**src/rtl/duty_ramp.sv**
```systemverilog
// rtl/duty_ramp.sv - soft-start / slew-rate limiter feeding the PWM duty input
//
// Steps the registered duty toward an accepted target by STEP once every
// RAMP_DIV PWM periods. The internal period counter matches the PWM counter,
// so every duty change becomes visible on the first cycle of a PWM period.
//
// Ports:
//   clk           in   single clock
//   rst_n         in   asynchronous active-low reset
//   target        in   requested duty (8 bits)
//   target_valid  in   target is presented
//   target_ready  out  a target can be accepted (idle)
//   enable        in   low freezes an in-progress ramp
//   duty          out  registered duty to the PWM (8 bits)
//   busy          out  a ramp is in progress
//   period_start  out  one-cycle pulse on the first cycle of each PWM period
//   done          out  one-cycle pulse when duty reaches the accepted target
module duty_ramp #(
  parameter int CLK_FREQ = 50_000_000,
  parameter int PWM_FREQ = 20_000,
  parameter int RAMP_DIV = 4,
  parameter int STEP     = 1
) (
  input  logic       clk,
  input  logic       rst_n,
  input  logic [7:0] target,
  input  logic       target_valid,
  output logic       target_ready,
  input  logic       enable,
  output logic [7:0] duty,
  output logic       busy,
  output logic       period_start,
  output logic       done
);

  localparam int COUNTER_MAX = CLK_FREQ / PWM_FREQ;
  localparam int CW = $clog2(COUNTER_MAX);
  // A one-period divider still needs a 1-bit register to keep widths legal.
  localparam int DW = (RAMP_DIV > 1) ? $clog2(RAMP_DIV) : 1;
  localparam logic [CW-1:0] CNT_LAST = CW'(COUNTER_MAX - 1);
  localparam logic [DW-1:0] DIV_LAST = DW'(RAMP_DIV - 1);
  localparam logic [8:0]    STEP9    = 9'(STEP);
  localparam logic [7:0]    STEP8    = 8'(STEP);

  typedef enum logic {IDLE, RAMP} state_t;

  state_t          state, state_next;
  logic [CW-1:0]   cnt;
  logic [DW-1:0]   div, div_next;
  logic [7:0]      tgt_q, tgt_next;
  logic [7:0]      duty_next;
  logic            done_next;
  logic            tick;
  logic [8:0]      diff;
  logic [8:0]      mag;

  assign tick = (cnt == CNT_LAST);

  // 9-bit two's-complement difference; bit 8 set means the target is below duty.
  assign diff = {1'b0, tgt_q} - {1'b0, duty};
  assign mag  = diff[8] ? (~diff + 9'd1) : diff;

  assign target_ready = (state == IDLE);
  assign busy         = (state == RAMP);

  // Free-running PWM period counter, independent of enable and state.
  always_ff @(posedge clk or negedge rst_n) begin
    if (!rst_n) begin
      cnt          <= '0;
      period_start <= 1'b0;
    end else begin
      cnt          <= tick ? '0 : cnt + CW'(1);
      period_start <= tick;
    end
  end

  always_ff @(posedge clk or negedge rst_n) begin
    if (!rst_n) begin
      state <= IDLE;
      div   <= '0;
      tgt_q <= 8'd0;
      duty  <= 8'd0;
      done  <= 1'b0;
    end else begin
      state <= state_next;
      div   <= div_next;
      tgt_q <= tgt_next;
      duty  <= duty_next;
      done  <= done_next;
    end
  end

  always_comb begin
    state_next = state;
    div_next   = div;
    tgt_next   = tgt_q;
    duty_next  = duty;
    done_next  = 1'b0;
    case (state)
      IDLE: begin
        if (target_valid) begin
          tgt_next = target;
          div_next = '0;
          if (target == duty) begin
            done_next = 1'b1;
          end else begin
            state_next = RAMP;
          end
        end
      end
      RAMP: begin
        if (enable && tick) begin
          if (div == DIV_LAST) begin
            div_next = '0;
            // Within one step of the target: land exactly, never overshoot or wrap.
            if (mag <= STEP9) begin
              duty_next  = tgt_q;
              state_next = IDLE;
              done_next  = 1'b1;
            end else if (diff[8]) begin
              duty_next = duty - STEP8;
            end else begin
              duty_next = duty + STEP8;
            end
          end else begin
            div_next = div + DW'(1);
          end
        end
      end
      default: state_next = IDLE;
    endcase
  end

endmodule

```
**config.mk**
```make
export PLATFORM = asap7
export DESIGN_NAME = duty_ramp
export DESIGN_NICKNAME = d
export VERILOG_FILES = /design/src/rtl/duty_ramp.sv
export SDC_FILE = /design/constraint.sdc
export NUM_CORES = 1
export LEC_CHECK = 0
export BUFFER_PORTS_ARGS = -buffer_cell BUFx3_ASAP7_75t_R
export CAP_MARGIN = 15
export CORE_MARGIN = 1.5
export CORE_UTILIZATION = 45
export CORNER = TC
export DETAILED_ROUTE_END_ITERATION = 8
export GPL_ROUTABILITY_DRIVEN = 0
export MAX_ROUTING_LAYER = M5
export PLACE_DENSITY_LB_ADDON = 0.12
export SLEW_MARGIN = 30
export SYNTH_ARGS = -nofsm -noshare
export SYNTH_HDL_FRONTEND = slang
export SYNTH_SLANG_ARGS = --single-unit
```
**constraint.sdc**
```tcl
# times in ps, capacitances in fF
create_clock -name clk -period 632 [get_ports clk]
set_input_delay 126.4 -clock clk [delete_from_list [all_inputs] [get_ports clk]]
set_output_delay 126.4 -clock clk [all_outputs]
set_load 5 [all_outputs]
```
# Word level (Yosys, flattened, before mapping)
# Index checks and enable logic that the tools add are counted.
# word_totals
input_bits,12
elab_cells,45
out_inout_bits,12
ff_bits,33
# op_classes
order_cmp,1
n_eq_ne,5
n_mux,20
reduce_logical,4
n_bitwise,2
addsub,6
# ops
operator,count
$mux W8,2
$add A12 B1 Y12 const B,1
$eq A12 B12 Y1 const B,1
$mux W12,1
$mux W1,10
$add A9 B1 Y9 const B,1
$le A9 B1 Y1 const B,1
$mux W9,1
$not A9 Y9,1
$sub A8 B8 Y9,1
$add A8 B1 Y8 const B,1
$eq A8 B8 Y1,1
$sub A8 B1 Y8 const B,1
$mux W2,3
$pmux W1 S2,2
$pmux W2 S2,1
$reduce_and A2 Y1,2
$reduce_and A3 Y1,1
$add A2 B1 Y2 const B,1
$eq A2 B2 Y1 const B,1
$ne A2 B1 Y1 const B,1
$ne A2 B2 Y1 const B,1
$logic_and A1 B1 Y1,1
$not A1 Y1,1

# Logic depth before layout (Yosys ltp)
# Gate-level depths: netlist of the first run.
# logic_depth
word_depth,9
mapped_depth,16
depth_no_buf,15

# Worst setup path before layout of the first run
# OpenSTA, ideal clock, no wires.
# synth_path
path_kind,reg-to-reg
from,register duty[0]
to,register duty[4]
required_time_ps,605.1
n_path_buf,1
setup_ps,26.9
slack_ps,85.0
arrival_ps,520.1
period_less_slack_ps,547.0
path_stages_with_launch,17
cell_sequence,DFFASRHQNx1 > BUFx2 > INVx1 > AND2x2 > FAx1 > INVx1 > MAJx2 > AO221x1 > AO222x2 > NAND2x2 > INVx5 > FAx1 > AND4x1 > AO32x1 > XNOR2x2 > AND2x2 > OAI22x1
# synth_via
elab_chain_len,6
elab_cells_between_ends,9
cone_classes,4 x add/sub; 1 x order compare; 3 x mux; 1 x bitwise
# synth_lines
element,line_no,text
start: declaration,30,"output logic [7:0] duty,"
start signal: assignment,88,duty <= duty_next;
$sub A8 B8 Y9,60,"assign diff = {1'b0, tgt_q} - {1'b0, duty};"
$not A9 Y9,61,assign mag = diff[8] ? (~diff + 9'd1) : diff;
$add A9 B1 Y9,61,
$mux W9,61,
$le A9 B1 Y1,116,if (mag <= STEP9) begin
$mux W8 (*),116,
# Mark *: on every way between the ends. The rest lies on a longest branch, timed or not.
# A chain may end at the register's enable or synchronous reset.

# Worst setup path after layout of the first run
# layout_path
from,register duty[1]
to,register duty[4]
# The elaborated chain is that of the path after synthesis.

==> results of run 1 <==
[sequential cells by signal, indices dropped and copies added, names as in the netlist]
register	flops
period_start	1
busy	1
done	1
cnt	12
tgt_q	8
duty	8
div	2
[synth_stat cells (all sizes together), types with 3 or more instances]
| cell | n | area share [%] |
|---|---|---|
| OR4 | 4 | 1.2 |
| OAI21 | 5 | 1.7 |
| AND5 | 4 | 1.3 |
| BUF | 12 | 3.7 |
| AOI21 | 4 | 1.3 |
| OA21 | 6 | 1.8 |
| DFFASRHQN | 33 | 36 |
| OR3 | 14 | 3.5 |
| INV | 25 | 3.7 |
| MAJ | 4 | 1.5 |
| NAND2 | 15 | 3.9 |
| NOR2 | 7 | 1.8 |
| AOI22 | 4 | 1.7 |
| XOR2 | 18 | 8.3 |
| AND4 | 8 | 2.5 |
| AND3 | 11 | 2.8 |
| AO21 | 11 | 2.8 |
| FA | 3 | 1.8 |
| OA211 | 3 | 1.0 |
| AO32 | 3 | 1.0 |
| AO22 | 5 | 1.9 |
| XNOR2 | 12 | 5.5 |
| OR2 | 4 | 1.0 |
| AND2 | 11 | 2.8 |
[cells by family after synthesis]
logic type      count (synthesis)  synth area share, %
compound gates                 48                 16.7
xor+xnor                       30                 13.9
fa+ha+maj                       7                 3.28
buf+inv                        37                 7.44
flops                          33                 36.1
other cells                     1                0.126
simple gates                   82                 22.5
[critical path, stage by stage, from the launching register on]
cell and delay (ps):
DFFASRHQNx1 81, INVx1 41, FAx1 31, INVx1 24, MAJx2 34, AO221x1 33
AO222x2 51, NAND2x2 27, INVx5 13, FAx1 35, AND4x1 46, AO32x1 31
XNOR2x2 36, AND2x2 19, OAI22x1 14
[worst min-delay path by stage]
stage / startpoint / to / slack, ps / cells after the start
3_3_place_gp: cnt[0] / cnt[0] / 60 / 0
2_1_floorplan: cnt[0] / cnt[0] / 57 / 0
6_report: cnt[0] / cnt[0] / 61 / 0
3_5_place_dp: cnt[0] / cnt[0] / 61 / 0
5_1_grt: cnt[0] / cnt[0] / 63 / 0
4_1_cts: cnt[0] / cnt[0] / 61 / 0
[routing by layer]
layer	track usage [%]	vias to the layer above
M1	-	887
M2	15.5	1349
M3	11.9	138
M4	2.07	19
M5	1.29	0
M6	-	0
M7	-	-
[layout make-up]
| cell class | instances | area [um^2] |
|---|---|---|
| Multi-Input combinational cell | 167 | 19.6 |
| Timing Repair Buffer | 24 | 2.10 |
| Tap cell | 64 | 1.87 |
| Sequential cell | 33 | 12.5 |
| Clock inverter | 1 | 0.102 |
| Clock buffer | 7 | 0.744 |
| Fill cell | 429 | 36.0 |
| Tie cell | 33 | 1.44 |
| Inverter | 25 | 1.30 |
[power breakdown]
part           switching (mW)  leakage, nW  internal, mW  total [mW]
Sequential             0.0104         5.49        0.0518      0.0622
Clock                  0.0230         1.01        0.0209      0.0439
Combinational          0.0362         24.2        0.0419      0.0780
Total                  0.0696         30.7         0.115       0.184
==> results_dict.tcl, run 1 <==
set metrics [dict create \
    status "finished clean" \
    routedLengthm2_um 299 \
    clockRootBuffer "BUFx2" \
    worstPathRequired_ps 668 \
    rows 32 \
    setup_slack_ps 99.3 \
    antenna_cells 0 \
    grt_pass1_vias 2158 \
    fin_setup_tns_ps 0 \
    syn-cell-area_um2 34.7 \
    core_um2 75.6 \
    cp-startpoint "duty[1]" \
    tightest_slew_ps 122 \
    gr-usage-all-layers_pct 8.21 \
    vias 2393 \
    overflow 0 \
    holdCritPathClass "flip-flop to flip-flop" \
    crit_arrival_ps 569 \
    fin_hold_ws_ps 60.6 \
    max_freq_mhz 1880 \
    synthFlopType "DFFASRHQNx1" \
    finClkSkew_ps 5.31 \
    leakagePower_nw 30.7 \
    cts_sinks 33 \
    layout_min_cycle_time_ps 533 \
    synthCells 238 \
    final.period_utilization_pct 84.3 \
    cts_resized 0 \
    postCtsHoldBufs 0 \
    synth-seq-cells 33 \
    critPathMaxFanout 6 \
    clkSlewWorstSetupHoldPaths_ps 35 \
    cts_max_level 2 \
    r2r-end "duty[4]" \
    antenna_left 0 \
    yosys_warnings 1 \
    dr.pass1.iters 3 \
    grt_max_degree 34 \
    die_h_um 11.8 \
    drt_iter0_drc 50 \
    yosysSeqAreaShare_pct 36.1 \
    r2r-start "duty[1]" \
    wl_m3_um 326 \
    wirelength_um 697 \
    io_pins 24 \
    placed_cell_area_um2 38.8 \
    synth_cell_types 41 \
    setup_viol 0 \
    cts_buffer_depth 2 \
    final_cells 354 \
    tritoncts "done" \
    rr_worst_depth 14 \
    rsz0062_at_grt "false" \
    routed_via_density 6.76 \
    critPathCapture "duty[4]" \
    hold_viol_final 0 \
    clk_latency_ps 53 \
    grt_pass1_wl_um 1100 \
    mostFrequentLayoutCells "33 x DFFASRHQNx1, 33 x TIEHIx1, 24 x BUFx3" \
    io_buffers 23 \
    design_area_um2 39.6 \
    end_kind "flip-flop" \
    critPathKind "flip-flop to flip-flop" \
    maxSlewHeadroom_pct 62.0 \
    die_area_um2 139 \
    irDropWorstVdd_mv 1.06 \
    cts_buffers 5 \
    final_util_pct 52.4 \
    post-cts-setup-buffers 0 \
    syn_to_final_growth_pct 14.2 \
    wl_m4_um 56 \
    dp_slack_ps 102 \
    finalNetCount 304 \
    fp.dieW_um 11.8 \
    total_power_uw 184 \
    dp.final_hpwl_um 522 \
    drt_drc_violations_left 0 \
    final_max_slew_viol_count 0 \
    wire_per_inst_um 1.97 \
    start_util_pct 45.9 \
    maxCapViolCount 0 \
    power.density_mw_per_mm2 4650 \
    avgSynthCellArea_um2 0.146 \
    highest_layer "M5" \
    r2r_slack_ps 99 \
    async_reset_ff_share_pct 100 \
    layout-drive-gt1-share_pct 35.9 \
    setup.worst_path.start_class "flip-flop" \
    place_inst 346 \
]
No activity file was read; power rests on OpenSTA's default activity.
==> run 2: changes to the inputs <==
clock period = 500 ps   (was 632 ps; I/O delays follow)
==> results_dict.tcl, run 2 (synthesis results as in run 1) <==
set metrics [dict create \
    p_seq_share_pct 32.7 \
    multiInputGateArea_um2 19.6 \
    crit_chain "INVx5 > AND2x4 > FAx1 > INVx1 > MAJx2 > AO221x1 > AO222x2 > NAND2x2 > INVx5 > FAx1 > AND4x1 > AO32x1 > XNOR2x2 > AND2x2 > OAI22x1" \
    cts_sinks 33 \
    pwr-share-comb_pct 47.7 \
    grt_max_degree 34 \
    maxCapViolCount 0 \
    max_stage_delay_ps 78 \
    critPathKind "flip-flop to flip-flop" \
    grt_pass1_vias 2326 \
    final_max_slew_viol_count 0 \
    num-fill-cells 426 \
    maxSlewHeadroom_pct 61.5 \
    reg_top3 "cnt x12, duty x8, tgt_q x8" \
    clockRootBuffer "BUFx2" \
    dp.final_hpwl_um 540 \
    rows 32 \
    die_area_um2 139 \
    syn_to_final_growth_pct 18.5 \
    finalNetCount 321 \
    grt_pass1_wl_um 1150 \
    use_m2_pct 15.9 \
    leakagePower_nw 33.8 \
    use_m4_pct 1.69 \
    tritoncts "done" \
    largest_reg_flops 12 \
    wire_per_inst_um 1.90 \
    finClkSkew_ps 4.58 \
    overflow 0 \
    fp.dieW_um 11.8 \
    end_kind "flip-flop" \
    final.period_utilization_pct 97.3 \
    max_freq_mhz 2050 \
    setup.worst_path.start_class "flip-flop" \
    setup_viol 0 \
    cts_buffer_depth 2 \
    seqCellArea_um2 12.5 \
    holdCritPathClass "input port to asynchronous set/reset pin" \
    cp_slowest_cell "DFFASRHQNx1" \
    critPathMaxFanout 4 \
    postCtsHoldBufs 0 \
    clkSlewWorstSetupHoldPaths_ps 33 \
    worstPathRequired_ps 533 \
    gr-usage-all-layers_pct 8.47 \
    die_h_um 11.8 \
    status "finished clean" \
    cts_buffers 5 \
    top_usage_layer "M2" \
    clk_latency_ps 53 \
    io_buffers 23 \
    total_power_uw 235 \
    cts_max_level 2 \
    design_area_um2 41.1 \
    antenna_cells 0 \
    layout_commonest_cell "BUFx3" \
    layout-drive-gt1-share_pct 40.2 \
    wirelength_um 704 \
    drt_iter0_drc 61 \
    irDropWorstVdd_mv 1.38 \
    layout_min_cycle_time_ps 487 \
    p_sw_share_pct 37.9 \
    internal_power_uw 146 \
    placed_cell_area_um2 40.1 \
    core_um2 75.6 \
    use_m3_pct 12.6 \
    tightest_slew_ps 123 \
    antenna_left 0 \
    crit_arrival_ps 520 \
    routed_via_density 6.64 \
    io_pins 24 \
    largest_register "cnt" \
    p_switching_uw 88.9 \
    mostFrequentLayoutCells "40 x BUFx3, 33 x DFFASRHQNx1, 33 x TIEHIx1" \
    clkPwrFrac_pct 19.6 \
    dr.pass1.iters 5 \
    drt_drc_violations_left 0 \
    rsz0062_at_grt "false" \
    hold_viol_final 0 \
    vias 2455 \
    start_util_pct 45.9 \
    power.density_mw_per_mm2 5700 \
]
[run 2: through the flow]
step	setup TNS [ps]	setup slack [ps]	utilization [%]	std cells	hold WS (ps)
CTS	0	11.2	53.8	366	54.2
global route	0	0.227	54.4	370	53.3
finish	0	13.3	54.4	370	51.4
floorplan	-3.60	-3.60	-	270	57.4
detailed placement	0	16.4	53.0	359	60.6
global placement	0	19.3	53.0	359	60.0
[run 2: worst paths after layout]
path / startpoint / to / slack (ps) / cells after the start
worst max-delay path: duty[0] / duty[4] / 13 / 15
worst max register to register: duty[0] / duty[4] / 13 / 15
max in group asynchronous: rst_n / cnt[10] / 415 / 1
min in group clk: cnt[0] / cnt[0] / 61 / 0
worst min-delay path: rst_n / duty[6] / 51 / 1
worst min register to register: cnt[0] / cnt[0] / 61 / 0
[run 2: repair_timing]
item | 4_1_cts | 5_1_grt
endpoints found under the setup margin | 0 | 2
hold endpoints to repair | 0 | 0
setup buffers | 0 | 4
resized for setup | 0 | 2
[run 2: critical path, delay by kind of cell, from the launching register on]
kind	cells	cell delay (ps)
adder cells (fa/ha/maj)	3	81
AO/OA/AOI/OAI	4	122
XOR/XNOR	1	35
flip-flops	1	78
AND/OR/NAND/NOR	4	105
buffers and inverters	3	44
[run 2: per-layer routing]
layer	vias to the layer above	share of wire, %	wire length, um
M1	919	-	-
M2	1388	42	293
M3	133	49	343
M4	15	7.4	52
M5	0	2.1	15
M6	0	0	0
M7	-	0	0
[run 2: cell type report]
| class | count | share of cell area, % |
|---|---|---|
| clock inverters | 1 | 0.213 |
| inverters | 25 | 3.40 |
| tie cells | 33 | 3.51 |
| multi-input cells | 167 | 47.7 |
| repair buffers | 41 | 8.87 |
| clock buffers | 6 | 1.31 |
| flip-flops and latches | 33 | 30.4 |
| well taps | 64 | 4.54 |
[run 2: power by group through the flow]
| stage | Sequential [mW] | Clock, mW | Combinational (mW) |
|---|---|---|---|
| 2_1_floorplan | 0.0779 | 0 | 0.0893 |
| 3_3_place_gp | 0.0788 | 0 | 0.106 |
| 3_5_place_dp | 0.0787 | 0 | 0.106 |
| 4_1_cts | 0.0767 | 0.0464 | 0.106 |
| 5_1_grt | 0.0776 | 0.0476 | 0.118 |
| 6_report | 0.0767 | 0.0459 | 0.112 |
==> run 3: changes to the inputs <==
CTS_BUF_LIST = BUFx4_ASAP7_75t_R BUFx8_ASAP7_75t_R BUFx16f_ASAP7_75t_R   (was unset)
==> results_dict.tcl, run 3 (synthesis results as in run 1) <==
set metrics [dict create \
    status "finished clean" \
    routed_via_density 6.71 \
    crit_arrival_ps 521 \
    start_util_pct 45.9 \
    reg_top3 "cnt x12, duty x8, tgt_q x8" \
    rsz0062_at_grt "false" \
    final.period_utilization_pct 97.4 \
    layout_commonest_cell "BUFx3" \
    setup_viol 0 \
    antenna_cells 0 \
    fp.dieW_um 11.8 \
    dp_slack_ps 16.4 \
    io_buffers 23 \
    antenna_left 0 \
    drt_iter0_drc 43 \
    hold_viol_final 0 \
    finClkSkew_ps 3.61 \
    wire_per_inst_um 1.91 \
    die_area_um2 139 \
    gr-usage-all-layers_pct 8.44 \
    end_kind "flip-flop" \
    syn_to_final_growth_pct 17.7 \
    grt_max_degree 34 \
    num-fill-cells 424 \
    holdCritPathClass "input port to asynchronous set/reset pin" \
    critical_path.top_delay_family "compound AO/OA/AOI/OAI gates" \
    largest_reg_flops 12 \
    r2r-start "duty[0]" \
    wirelength_um 698 \
    cts_buffer_depth 2 \
    r2r_slack_ps 13 \
    crit_chain "INVx5 > AND2x2 > FAx1 > INVx1 > MAJx2 > AO221x1 > AO222x2 > NAND2x2 > INVx5 > FAx1 > AND4x1 > AO32x1 > XNOR2x2 > AND2x2 > OAI22x1" \
    worstPathRequired_ps 534 \
    setup.worst_path.start_class "flip-flop" \
    power.density_mw_per_mm2 5780 \
    rr_worst_depth 15 \
    cts_sinks 33 \
    layout-drive-gt1-share_pct 39.4 \
    overflow 0 \
    place_inst 359 \
    cp_slowest_cell "DFFASRHQNx1" \
    layout_min_cycle_time_ps 487 \
    mostFrequentLayoutCells "36 x BUFx3, 33 x DFFASRHQNx1, 33 x TIEHIx1" \
    max_stage_delay_ps 74 \
    dr.pass1.iters 3 \
    clkSlewWorstSetupHoldPaths_ps 21 \
    leakagePower_nw 33.4 \
    core_um2 75.6 \
    die_h_um 11.8 \
    final_cells 366 \
    seqCellArea_um2 12.5 \
    io_pins 24 \
    max_freq_mhz 2050 \
    design_area_um2 40.9 \
    clk_latency_ps 55 \
    post-cts-setup-buffers 0 \
    grt_pass1_wl_um 1150 \
    drt_drc_violations_left 0 \
    worst-path-buf-inv 3 \
    finalNetCount 317 \
    clockRootBuffer "BUFx4" \
    cts_resized 0 \
    critPathMaxFanout 4 \
    cts_buffers 5 \
    largest_register "cnt" \
    cts_max_level 2 \
    tightest_slew_ps 124 \
    dp.final_hpwl_um 540 \
    postCtsHoldBufs 0 \
    tritoncts "done" \
    irDropWorstVdd_mv 1.47 \
    maxSlewHeadroom_pct 61.3 \
    grt_pass1_vias 2342 \
    r2r-end "duty[4]" \
    vias 2457 \
    setup_slack_ps 12.8 \
    placed_cell_area_um2 40.1 \
    rows 32 \
    critPathKind "flip-flop to flip-flop" \
    multiInputGateArea_um2 19.6 \
    fin_setup_tns_ps 0 \
    maxCapViolCount 0 \
    final_max_slew_viol_count 0 \
]
-- run 3: cell count changes in the layout (fill, tap and decap cells not counted), sizes merged --
cell | before | now
BUF | 47 | 43
-- run 3: per-layer routing --
metal  GRT usage, %  wire (um)
M3             12.8        336
M6                -          0
M2             15.9        290
M4             1.77         58
M7                -          0
M5             1.05         12
-- run 3: area by class of cell --
class / instances / area share, %
Multi-Input combinational cell: 167 / 47.9
Sequential cell: 33 / 30.6
Timing Repair Buffer: 37 / 8.07
Tap cell: 64 / 4.57
Tie cell: 33 / 3.53
Inverter: 25 / 3.43
Clock buffer: 6 / 1.68
Clock inverter: 1 / 0.214
-- run 3: power breakdown --
group          leakage (nW)  internal (mW)  total, mW  switching [mW]
registers              5.49         0.0657     0.0768          0.0111
logic                  27.0         0.0576      0.106          0.0486
clock network         0.938         0.0257     0.0533          0.0276
-- run 3: worst max path at each step --
stage          startpoint  endpoint  cells past startpoint
3_3_place_gp      duty[0]   duty[4]                     15
5_1_grt           duty[0]   duty[4]                     15
3_5_place_dp      duty[0]   duty[2]                     16
6_report          duty[0]   duty[4]                     15
4_1_cts           duty[0]   duty[4]                     15
2_1_floorplan     duty[0]   duty[4]                     16
-- run 3: per-stage QoR --
stage | total power, mW | hold slack [ps] | util, %
after global placement | 0.184 | 60.0 | 53.0
after detailed placement | 0.185 | 60.6 | 53.0
final | 0.236 | 53.5 | 54.1
after global routing | 0.245 | 54.2 | 54.1
after CTS | 0.238 | 55.0 | 54.0
after floorplan | 0.167 | 57.4 | -
